==> src/rtl/cache_arbiter_pkg.sv <==
// Shared cpu types for the cache/RAM arbiter: RAM handshake, arbiter states, grant owner.
package cache_arbiter_pkg;

    localparam int unsigned WORD_W = 32;

    typedef logic [WORD_W-1:0] word_t;

    typedef enum logic [1:0] {
        FREE   = 2'd0,
        BUSY   = 2'd1,
        ACCESS = 2'd2,
        ERROR  = 2'd3
    } ramstate_t;

    typedef enum logic [1:0] {
        IDLE  = 2'd0,
        IGNT  = 2'd1,
        DGNT  = 2'd2,
        DLOCK = 2'd3
    } arb_state_t;

    typedef enum logic {
        GRANT_I = 1'b0,
        GRANT_D = 1'b1
    } grant_t;

    // One RAM-port request as forwarded from the granted cache
    typedef struct packed {
        logic  ren;
        logic  wen;
        word_t addr;
        word_t store;
    } ram_req_t;

endpackage

==> src/rtl/cache_arbiter_pick.sv <==
// Combinational two-requester picker: dcache-first, or round-robin when CACHE_ARB_RR_EN is defined.
module cache_arb_pick
    import cache_arbiter_pkg::*;
(
    input  logic   i_req,
    input  logic   d_req,
`ifdef CACHE_ARB_RR_EN
    input  grant_t last_grant,
`endif
    output logic   valid_c,
    output grant_t pick_c
);

    always_comb begin
        valid_c = i_req | d_req;
        pick_c  = GRANT_D;
        if (!d_req) pick_c = GRANT_I;
`ifdef CACHE_ARB_RR_EN
        // On a tie, hand the port to whoever did not have it last
        else if (i_req && (last_grant == GRANT_D)) pick_c = GRANT_I;
`endif
    end

endmodule

==> src/rtl/cache_arbiter.sv <==
// Single RAM port shared by icache and dcache; locks to dcache across two-word block transfers.
// Optional feature macro: CACHE_ARB_RR_EN (round-robin on simultaneous requests).
module cache_arbiter
    import cache_arbiter_pkg::*;
#(
    parameter int unsigned ADDR_W  = 32,
    parameter int unsigned BLK_BIT = 2
) (
    input  logic              CLK,
    input  logic              RST,
    input  logic              iREN,
    input  logic [ADDR_W-1:0] iaddr,
    output logic [ADDR_W-1:0] iload,
    output logic              iwait,
    input  logic              dREN,
    input  logic              dWEN,
    input  logic [ADDR_W-1:0] daddr,
    input  logic [ADDR_W-1:0] dstore,
    output logic [ADDR_W-1:0] dload,
    output logic              dwait,
    output logic              ramREN,
    output logic              ramWEN,
    output logic [ADDR_W-1:0] ramaddr,
    output logic [ADDR_W-1:0] ramstore,
    input  logic [ADDR_W-1:0] ramload,
    input  ramstate_t         ramstate
);

    arb_state_t state, next_state;
    ram_req_t   req_c;
    logic       d_req;
    logic       pick_valid;
    grant_t     pick;

    assign d_req = dREN | dWEN;

`ifdef CACHE_ARB_RR_EN
    grant_t last_grant;

    always_ff @(posedge CLK or posedge RST) begin
        if (RST) begin
            last_grant <= GRANT_I;
        end else if ((state == IDLE) && (next_state != IDLE)) begin
            last_grant <= (next_state == IGNT) ? GRANT_I : GRANT_D;
        end
    end
`endif

    cache_arb_pick u_pick (
        .i_req      (iREN),
        .d_req      (d_req),
`ifdef CACHE_ARB_RR_EN
        .last_grant (last_grant),
`endif
        .valid_c    (pick_valid),
        .pick_c     (pick)
    );

    always_ff @(posedge CLK or posedge RST) begin
        if (RST) state <= IDLE;
        else     state <= next_state;
    end

    // Strobes and waits follow the current grant combinationally so a completion costs no extra cycle
    always_comb begin
        next_state = state;
        req_c      = '0;
        iwait      = 1'b1;
        dwait      = 1'b1;
        iload      = '0;
        dload      = '0;
        case (state)
            IDLE: begin
                if (pick_valid) next_state = (pick == GRANT_D) ? DGNT : IGNT;
            end
            IGNT: begin
                if (!iREN) begin
                    next_state = IDLE;
                end else begin
                    req_c.ren  = 1'b1;
                    req_c.addr = WORD_W'(iaddr);
                    if (ramstate == ACCESS) begin
                        iwait      = 1'b0;
                        iload      = ramload;
                        next_state = IDLE;
                    end
                end
            end
            DGNT, DLOCK: begin
                if (!d_req) begin
                    next_state = IDLE;
                end else begin
                    req_c.ren   = dREN;
                    req_c.wen   = dWEN;
                    req_c.addr  = WORD_W'(daddr);
                    req_c.store = WORD_W'(dstore);
                    if (ramstate == ACCESS) begin
                        dwait = 1'b0;
                        dload = ramload;
                        // Word 0 of a block keeps the port for word 1
                        next_state = ((state == DGNT) && !daddr[BLK_BIT]) ? DLOCK : IDLE;
                    end
                end
            end
            default: next_state = IDLE;
        endcase
    end

    assign ramREN   = req_c.ren;
    assign ramWEN   = req_c.wen;
    assign ramaddr  = ADDR_W'(req_c.addr);
    assign ramstore = ADDR_W'(req_c.store);

endmodule

==> config.mk <==
export PLATFORM = ihp-sg13g2
export DESIGN_NAME = cache_arbiter
export DESIGN_NICKNAME = d
export VERILOG_FILES = /design/src/rtl/cache_arbiter_pkg.sv /design/src/rtl/cache_arbiter_pick.sv /design/src/rtl/cache_arbiter.sv
export SDC_FILE = /design/constraint.sdc
export NUM_CORES = 1
export LEC_CHECK = 0
export BUFFER_PORTS_ARGS = -buffer_cell sg13g2_buf_4
export CAP_MARGIN = 20
export CORE_ASPECT_RATIO = 1.25
export CORE_UTILIZATION = 25
export CTS_CLUSTER_SIZE = 7
export DETAILED_ROUTE_END_ITERATION = 8
export MAX_ROUTING_LAYER = Metal4
export PLACE_DENSITY = 0.79
export SLEW_MARGIN = 20
export SYNTH_ARGS = -nofsm -noshare
export SYNTH_HDL_FRONTEND = slang
export SYNTH_SLANG_ARGS = --single-unit
export TNS_END_PERCENT = 1
==> constraint.sdc <==
create_clock -name CLK -period 2.87 [get_ports CLK]
set_input_delay 0.574 -clock CLK [delete_from_list [all_inputs] [get_ports CLK]]
set_output_delay 0.574 -clock CLK [all_outputs]
set_load 0.03 [all_outputs]
---- After elaboration in Yosys (flattened, before gate mapping) ----
Cells that the tools add are included.
Widths: inputs -> output; s select.
word-level totals
  input port bits ......................... 135
  flip-flop bits (word level) ............. 2
  word-level logic and storage cells ...... 41
  output and inout port bits .............. 132
  memories ................................ 0
  bits in read-only memories .............. 0
  bits in writable memories ............... 0
  bits in latches ......................... 0
cells by class
  shift operators ......................... 0
  bitwise logic cells ..................... 2
  $add $sub $neg .......................... 0
  div/mod/pow operators ................... 0
  magnitude comparators ................... 0
  multiply operators ...................... 0
  multiplexer cells ....................... 26
  reductions and logical operators ........ 5
  equality and inequality tests ........... 7
operator list
  cell                number
  $mux 32             7
  $mux 66             1
  $pmux 32 s2         1
  $mux 2              7
  $mux 1              8
  $eq 2x2->1 const B  3
  $ne 3x3->1 const B  2
  $pmux 2 s3          1
  $reduce_and 3->1    1
  $eq 2x1->1 const B  1
  $logic_not 2->1     1
  $ne 2x2->1 const B  1
  $or 1x1->1          2
  $pmux 1 s2          1
  $reduce_or 2->1     1
  $logic_and 1x1->1   1
  $logic_not 1->1     1

---- Logic depth before layout (Yosys ltp) ----
Gate-level depths: netlist of run 1.
  depth after elaboration ................. 6
  mapped depth ............................ 5
  gate-level depth less buffers ........... 3

---- By module ----
A second synthesis of run 1 with hierarchy kept.
second synthesis, totals
  cells, all modules ...................... 206
  area, all modules ....................... 2034.5 um2
by module, submodules not included
  module          area each (um2)  times used  cells each  sequential area each (um2)
  cache_arbiter   2018.2           1           204         98.0
  cache_arb_pick  16.3             1           2           0.0

---- Least setup slack after synthesis of run 1 ----
No wires, ideal clock.
  path kind ............................... input to output
  start point ............................. input port iREN
  end point ............................... output port iload[22]
  required time ........................... 2.296 ns
  arrival ................................. 1.167 ns
  stages on the path ...................... 5
  buffers on the path ..................... 2
  setup slack ............................. 1.129 ns
  cell sequence ........................... nand3b_1 > buf_2 > nor2_2 > buf_8 > and2_1
on the way
  word-level cells in the longest chain between the ends .. 2
RTL lines
  item             RTL line             source
  start, declared  cache_arbiter.sv:11  input logic iREN,
  $mux 32          cache_arbiter.sv:77  if (!iREN) begin
  $mux 32          cache_arbiter.sv:72  case (state)
  end, declared    cache_arbiter.sv:13  output logic [ADDR_W-1:0] iload,
Every way passes these cells.

---- Worst setup path after layout of run 1 ----
  start point ............................. input port iREN
  end point ............................... output port iload[24]
Same word-level chain as after synthesis.

==> results.json, run 1 <==
{
  "hpwlAfterDp_um": 12650,
  "ant_nets": 0,
  "cts_buffer_depth": 2,
  "path_clk_slew_ps": 20,
  "setup_viol": 0,
  "cts_resized": 0,
  "io_buffers": 266,
  "pwr-share-seq_pct": 8.1,
  "root_buffer": "buf_4",
  "min_path_type": "reg2reg",
  "hold_start": "state[1]$_DFFE_PP0P_",
  "synth_compound_area_share_pct": 20.35,
  "max_slew_margin_pct": 90.21,
  "fin_crit_ps": 2205,
  "synth_cell_types": 18,
  "required_ps": 2300,
  "power_frac_comb_pct": 83.3,
  "syn_inst": 234,
  "core_area_um2": 8426,
  "die_area_um2": 16450,
  "wl_metal2_um": 6750,
  "htree_levels": 1,
  "p_clk_share_pct": 8.6,
  "rows": 27,
  "p_sw_share_pct": 42.24,
  "synth_comb_area_leader": "simple AND/OR/NAND/NOR gates",
  "first_iter_violations": 124,
  "drt-total-wl_um": 13350,
  "timing_worst_slew_pin_value_ps": 245.4,
  "p_int_mw": 0.3337,
  "slowest_delay_ps": 220,
  "grt_pass1_wl_um": 19090,
  "crit_slowest_cell": "nand3b_1",
  "regArea_um2": 97.98,
  "hold_violations": 0,
  "reg_top3": "state x2",
  "fin_setup_tns_ps": 0,
  "ys_ff_latch": 2,
  "fmax_mhz": 453.5,
  "ctsHoldBuffers": 0,
  "clock_latency_ps": 150,
  "path_class": "in2out",
  "skew_ps": 1.051,
  "start_util_pct": 25.71,
  "postCtsSetupRepairBufs": 0,
  "period_share_pct": 76.82,
  "synthXorXnorAreaFrac_pct": 0,
  "final_common_cell": "buf_4",
  "yosysWarnings": 1,
  "hold-worst-slack_ps": 419.5,
  "path_cells": "buf_4, nand3b_1, nor2_2, buf_1, buf_1, and2_1, buf_4",
  "drc_errors": 0,
  "grt_max_degree": 9,
  "synth_area_um2": 2166,
  "max-cap-violations": 0,
  "min_to": "state[1]$_DFFE_PP0P_",
  "rrSetupSlack_ps": 2100,
  "via_count": 2187,
  "io_pins": 267,
  "top_register": "state",
  "dr_wl_metal4_um": 151,
  "place_congestion": 0.8091,
  "firstDrtPassIters": 4,
  "synth_fp_nets": 369,
  "cts_tree": "done",
  "die_x_um": 118.3,
  "final_cell_mix": "buf_4 (269), and2_1 (97), inv_1 (37), nor2_1 (34), a21o_1 (32)",
  "rr_endpoint": "state[0]$_DFFE_PP0P_",
  "p_leak_nw": 216.4,
  "fill_cells": 456,
  "antenna_found_initial": 0,
  "multi_input_area_um2": 1686,
  "status": "complete, no violations",
  "slew_viol_final": 0,
  "fin_nets": 648,
  "die_h_um": 139.1,
  "syn_avg_cell_area_um2": 9.258,
  "powerDensity_nw_per_um2": 95.23,
  "overflow": 0,
  "drv_fanout": 0,
  "critPathLaunchType": "input port",
  "ir_worst_vdd_mv": 1.914,
  "yosys.area_share.simple_pct": 57.45,
  "reg2regPathDepth": 3,
  "dr_wl_metal3_um": 6446,
  "min_path_cells": 2,
  "cp-end-kind": "output pin",
  "synth_seq_area_share_pct": 4.523,
  "largest_register_ffs": 2,
  "grt_pass1_vias": 2343,
  "vias_per_cell": 4.280,
  "areaGrowthSynthToFinish_pct": 180.2,
  "cts_buffers": 3,
  "r2r_start": "state[1]$_DFFE_PP0P_",
  "synth_mux_area_share_pct": 0,
  "grt_usage_pct": 15.10,
  "clock-sinks": 2,
  "critPathMaxFanout": 8,
  "final_layout_size_suffix_gt1_share_pct": 53.03,
  "wl_per_cell_um": 26.12,
  "arrival_ps": 1630,
  "tapCellCount": 0,
  "rsz0062_at_grt": "no",
  "diodes": 0,
  "power_switching_mw": 0.2442
}
## layout make-up
class	instances	share of cell area (%)
multi-input cells	178	27.76
clock buffers	3	0.7173
flip-flops and latches	2	1.614
inverters	37	3.317
repair buffers	291	66.59
## cell families (layout without fill, tap and decap cells)
logic type / count (synthesis) / count (layout)
buffers and inverters: 54 / 331
DFF: 2 / 2
AOI/OAI and AO/OA: 35 / 35
and+or+nand+nor: 143 / 143
## worst max-delay path by stage
stage | startpoint | end | slack, ps | depth (start not counted)
floorplan | iREN | iload[22] | 1130 | 5
global placement | iREN | iload[26] | 720 | 7
detailed placement | iREN | iload[26] | 660 | 7
CTS | iREN | iload[26] | 650 | 7
global route | iREN | iload[24] | 520 | 7
finish | iREN | iload[24] | 670 | 7
## power groups by stage
| stage | Sequential, mW | Combinational, mW | Clock, mW |
|---|---|---|---|
| final | 0.0468 | 0.482 | 0.0496 |
| after floorplan | 0.0459 | 0.216 | 0 |
| after detailed placement | 0.0471 | 0.485 | 0 |
| after global placement | 0.0469 | 0.480 | 0 |
| after CTS | 0.0468 | 0.486 | 0.0502 |
| after global routing | 0.0475 | 0.509 | 0.0529 |
## layer usage
metal	track usage [%]	share of wire, %
Metal2	25.77	51
Metal3	18.47	48
Metal4	0	1.1
Metal5	-	0
## worst max-delay path, delay by kind of cell
family | cells | cell delay [ps]
simple gates | 3 | 530
buf+inv | 4 | 530
## metrics by stage
step / total power [mW] / cells / area (um^2) / setup WS [ps] / util (%)
2_1_floorplan: 0.2616 / 234 / 2166 / 1129 / -
3_3_place_gp: 0.5267 / 508 / 6027 / 720.3 / 71.53
3_5_place_dp: 0.5320 / 508 / 6027 / 655.6 / 71.53
4_1_cts: 0.5829 / 511 / 6071 / 654.8 / 72.05
5_1_grt: 0.6098 / 511 / 6071 / 520.3 / 72.05
6_report: 0.5782 / 511 / 6071 / 665.2 / 72.05
## cell usage after synthesis
master,n,share of area [%]
nor4_1,2,1.0
nor2b_1,1,0.42
nand3b_1,1,0.59
o21ai_1,1,0.42
nand2_1,3,1.0
inv_1,37,9.3
dfrbpq_1,2,4.5
a221oi_1,1,0.67
nor2_1,34,11
nor2_2,2,1.0
buf_2,5,2.1
and2_1,97,41
nand2b_1,2,0.84
buf_8,3,3.3
a22oi_1,1,0.50
a21o_1,32,19
or3_1,1,0.59
buf_1,9,3.0
No activity file was read; power rests on OpenSTA's default activity.
==> run 2: changes to the inputs <==
Settings changed: ABC_AREA from default to 1, PLACE_DENSITY 0.79 to 0.76.
Clock period 2.87 ns to 2.3 ns, I/O delays scaled along.
==> results.json, run 2 <==
{
  "status": "complete, no violations",
  "syn_inst": 277,
  "dr_wl_metal3_um": 5829,
  "p_int_mw": 0.6404,
  "critPathLaunchType": "input port",
  "firstDrtPassIters": 4,
  "grt_pass1_vias": 2567,
  "ys_ff_latch": 2,
  "die_area_um2": 17770,
  "reg2regPathDepth": 9,
  "ys_top_cells_by_area": "inv_1 (16%), nand2_1 (14%), nor2_2 (14%)",
  "cp-end-kind": "output pin",
  "io_buffers": 266,
  "final_cell_mix": "buf_4 (269), inv_1 (69), nand2_1 (48), nor2_1 (38), o21ai_1 (33)",
  "timing_worst_slew_pin_value_ps": 233.2,
  "syn_avg_cell_area_um2": 8.692,
  "final_layout_size_suffix_gt1_share_pct": 54.73,
  "postCtsSetupRepairBufs": 0,
  "synth_area_um2": 2408,
  "fin_nets": 687,
  "root_buffer": "buf_4",
  "wl_metal2_um": 7332,
  "largest_register_ffs": 2,
  "synth_most_common_cell": "inv_1",
  "final_common_cell": "buf_4",
  "fmax_mhz": 540.7,
  "power_frac_comb_pct": 89.1,
  "netlist.top_cell.by_area": "inv_1",
  "cts_resized": 0,
  "overflow": 0,
  "cts_buffer_depth": 2,
  "tapCellCount": 0,
  "skew_ps": 0.8863,
  "cts_buffers": 3,
  "place_congestion": 0.7746,
  "synth_top_cell_area_share_pct": 15.60,
  "grt_pass1_wl_um": 19420,
  "ir_worst_vdd_mv": 2.278,
  "top_register": "state",
  "die_x_um": 122.8,
  "wl_per_cell_um": 24.11,
  "setup_viol": 0,
  "fin_util_pct": 66.50,
  "arrival_ps": 1390,
  "rows": 28,
  "fin_setup_tns_ps": 0,
  "hold_start": "state[0]$_DFFE_PP0P_",
  "fin_crit_ps": 1849,
  "first_iter_violations": 60,
  "htree_levels": 1,
  "vias_per_cell": 4.347,
  "synth_cell_types": 16,
  "p_clk_share_pct": 4.5,
  "areaGrowthSynthToFinish_pct": 155.4,
  "reg_top3": "state x2",
  "yosysWarnings": 1,
  "required_ps": 1840,
  "powerDensity_nw_per_um2": 218.5,
  "antenna_found_initial": 0,
  "via_count": 2391,
  "drv_fanout": 0,
  "hpwlAfterDp_um": 12510,
  "max-cap-violations": 0,
  "synth_fp_nets": 412,
  "rrSetupSlack_ps": 1160,
  "path_clk_slew_ps": 20,
  "hold-worst-slack_ps": 331.4,
  "p_leak_nw": 263.5,
  "p_sw_share_pct": 52.33,
  "diodes": 0,
  "start_util_pct": 26.04,
  "regArea_um2": 97.98,
  "max_slew_margin_pct": 90.70,
  "yosys_most_used_dff": "dfrbpq_1",
  "power_switching_mw": 0.7032,
  "die_h_um": 144.7,
  "synth_seq_area_share_pct": 4.069,
  "multi_input_area_um2": 1598,
  "min_to": "state[0]$_DFFE_PP0P_",
  "pwr-share-seq_pct": 6.4,
  "min_path_cells": 2,
  "rsz0062_at_grt": "no",
  "hold_violations": 0,
  "drc_errors": 0,
  "critPathMaxFanout": 8,
  "synth_common_cells": "inv_1 (69), nand2_1 (48), nor2_1 (38), o21ai_1 (33), nor2b_1 (32)",
  "min_path_type": "reg2reg",
  "clock_latency_ps": 150,
  "cts_tree": "done",
  "ctsHoldBuffers": 0,
  "ant_nets": 0,
  "grt_usage_pct": 13.83,
  "period_share_pct": 80.41,
  "fill_cells": 519,
  "io_pins": 267,
  "dr_wl_metal4_um": 100,
  "r2r_start": "state[1]$_DFFE_PP0P_",
  "drt-total-wl_um": 13260,
  "clock-sinks": 2,
  "rr_endpoint": "state[0]$_DFFE_PP0P_",
  "fin_cells": 550,
  "path_class": "in2out",
  "placed_cells": 547,
  "core_area_um2": 9246,
  "slew_viol_final": 0,
  "grt_max_degree": 9
}
## run 2: cell type report
type	count	share of cell area, %
inverters	70	6.285
repair buffers	288	65.42
flip-flops and latches	2	1.593
multi-input cells	187	26.00
clock buffers	3	0.7082
## run 2: critical path, stage by stage
cell,delay (ps)
buf_4,70
nor2_1,60
nor2_2,130
nand2b_1,230
buf_1,190
nor2_1,100
buf_4,140
## run 2: metrics by stage
step	power [mW]	setup slack [ps]	cell area [um^2]
finish	1.344	450.6	6149
global route	1.430	313.4	6149
CTS	1.355	435.9	6149
detailed placement	1.289	430.3	6105
global placement	1.279	450.5	6105
floorplan	0.7047	768.0	2408
## run 2: power by group through the flow
stage                     sequential (mW)  combinational (mW)  clock [mW]
after floorplan                    0.0823               0.622           0
after global placement             0.0868                1.19           0
after detailed placement           0.0867                1.20           0
after CTS                          0.0865                1.21      0.0619
after global routing               0.0881                1.28      0.0651
final                              0.0862                1.20      0.0609
## run 2: per-layer routing
| layer | global-route usage, % | vias up | share of wire, % |
|---|---|---|---|
| Metal1 | - | 1332 | - |
| Metal2 | 25.22 | 1041 | 55 |
| Metal3 | 15.65 | 18 | 44 |
| Metal4 | 0 | 0 | 0.75 |
| Metal5 | - | - | 0 |
## run 2: how the worst max path moves through the flow
| stage | slack [ps] | start | to | cells after the start |
|---|---|---|---|---|
| 4_1_cts | 440 | dWEN | dload[22] | 7 |
| 3_5_place_dp | 430 | dWEN | dload[22] | 7 |
| 2_1_floorplan | 770 | dREN | dload[22] | 6 |
| 3_3_place_gp | 450 | dWEN | ramaddr[1] | 8 |
| 6_report | 450 | dWEN | dload[9] | 7 |
| 5_1_grt | 310 | dWEN | ramaddr[3] | 8 |
## run 2: kinds of logic after synthesis
| logic type | synth area share (%) |
|---|---|
| AO/OA/AOI/OAI | 12.43 |
| buffers and inverters | 29.54 |
| AND/OR/NAND/NOR | 53.96 |
| flip-flops | 4.069 |
==> run 3: changes to the inputs <==
Clock period 2.3 ns to 1.9 ns, I/O delays scaled along.
==> results.json, run 3 (synthesized netlist as in run 2, its figures left out) <==
{
  "reg_top3": "state x2",
  "drc_errors": 0,
  "ctsHoldBuffers": 0,
  "postCtsSetupRepairBufs": 0,
  "critPathLaunchType": "input port",
  "hold_violations": 0,
  "tapCellCount": 0,
  "io_pins": 267,
  "place_congestion": 0.7858,
  "start_util_pct": 26.04,
  "final_common_cell": "buf_4",
  "crit_path_end": "iload[10]",
  "ir_worst_vdd_mv": 2.003,
  "status": "complete, no violations",
  "path_class": "in2out",
  "dr_wl_metal3_um": 5880,
  "core_area_um2": 9246,
  "max-cap-violations": 0,
  "grt_max_degree": 9,
  "worst_slack_ps": 242.6,
  "setup_viol": 0,
  "cp-end-kind": "output pin",
  "fmax_mhz": 603.3,
  "vias_per_cell": 4.278,
  "grt_pass1_wl_um": 19700,
  "clock_latency_ps": 150,
  "multi_input_area_um2": 1598,
  "fin_nets": 690,
  "topRoutingLayerUsed": "Metal3",
  "fin_setup_tns_ps": 0,
  "dr_wl_metal4_um": 0,
  "path_clk_slew_ps": 20,
  "io_buffers": 266,
  "clock-sinks": 2,
  "first_iter_violations": 105,
  "reg2regPathDepth": 8,
  "htree_levels": 1,
  "top_register": "state",
  "cts_buffer_depth": 2,
  "fin_crit_ps": 1657,
  "cts_buffers": 3,
  "min_path_type": "reg2reg",
  "grt_usage_pct": 14.15,
  "dp_slack_ps": 226.4,
  "period_share_pct": 87.23,
  "root_buffer": "buf_4",
  "hpwlAfterDp_um": 12670,
  "die_area_um2": 17770,
  "cts_tree": "done",
  "required_ps": 1520,
  "grt_pass1_vias": 2521,
  "critPathLaunch": "iREN",
  "max_slew_margin_pct": 91.13,
  "arrival_ps": 1280,
  "timing_worst_slew_pin_value_ps": 222.4,
  "ant_nets": 0,
  "rrSetupSlack_ps": 850,
  "final_layout_size_suffix_gt1_share_pct": 54.25,
  "via_count": 2366,
  "fill_cells": 520,
  "diodes": 0,
  "rows": 28,
  "powerDensity_nw_per_um2": 265.4,
  "regArea_um2": 97.98,
  "wl_metal2_um": 7582,
  "cts_resized": 0,
  "antenna_found_initial": 0,
  "overflow": 0,
  "drt-total-wl_um": 13460,
  "firstDrtPassIters": 4,
  "die_h_um": 144.7,
  "wl_per_cell_um": 24.35,
  "final_cell_mix": "buf_4 (269), inv_1 (69), nand2_1 (48), nor2_1 (38), o21ai_1 (33)",
  "rr_endpoint": "state[1]$_DFFE_PP0P_",
  "drv_fanout": 0,
  "die_x_um": 122.8,
  "r2r_start": "state[1]$_DFFE_PP0P_",
  "skew_ps": 0.3869,
  "rsz0062_at_grt": "no",
  "largest_register_ffs": 2,
  "critPathMaxFanout": 8,
  "p_leak_nw": 264.2,
  "slew_viol_final": 0,
  "areaGrowthSynthToFinish_pct": 156.2
}
[run 3: cell types whose count changed in the layout (fill, tap and decap cells not counted)]
cell	before	now
buf_1	21	25
buf_2	1	0
[run 3: final cells by class]
cell class	count	area share, %
timing repair buffer	291	65.53
inverter	70	6.265
clock buffer	3	0.7059
multi-input combinational	187	25.91
sequential	2	1.588
[run 3: power breakdown]
| part | internal [mW] | switching [mW] | total, mW |
|---|---|---|---|
| Combinational | 0.637 | 0.821 | 1.46 |
| Clock | 0.0571 | 0.0185 | 0.0757 |
| Sequential | 0.0864 | 0.0179 | 0.104 |
[run 3: critical path: stages]
cell and delay [ps]:
buf_4 70, nand3_1 140, or2_1 250, buf_1 220, nor2_2 90, buf_4 130
[run 3: through the flow]
step / utilization, % / instances / power, mW / cell area, um^2 / hold WS (ps)
floorplan: - / 277 / 0.8531 / 2408 / 287.5
global placement: 66.25 / 550 / 1.558 / 6125 / 318.8
detailed placement: 66.25 / 550 / 1.570 / 6125 / 314.7
CTS: 66.72 / 553 / 1.653 / 6169 / 322.9
global route: 66.72 / 553 / 1.748 / 6169 / 358.9
finish: 66.72 / 553 / 1.638 / 6169 / 322.4
[run 3: per-layer routing]
metal / vias up / GRT usage [%]
Metal5: - / -
Metal4: 0 / 0
Metal3: 0 / 15.95
Metal2: 1025 / 25.90
Metal1: 1341 / -
[run 3: worst min-delay path by stage]
stage                     slack (ps)  depth (start not counted)                   end            startpoint
after global placement           320                          2  state[0]$_DFFE_PP0P_  state[0]$_DFFE_PP0P_
after global routing             360                          2  state[0]$_DFFE_PP0P_  state[0]$_DFFE_PP0P_
after floorplan                  290                          2  state[0]$_DFFE_PP0P_  state[0]$_DFFE_PP0P_
final                            320                          2  state[0]$_DFFE_PP0P_  state[0]$_DFFE_PP0P_
after detailed placement         310                          2  state[0]$_DFFE_PP0P_  state[0]$_DFFE_PP0P_
after CTS                        320                          2  state[0]$_DFFE_PP0P_  state[0]$_DFFE_PP0P_
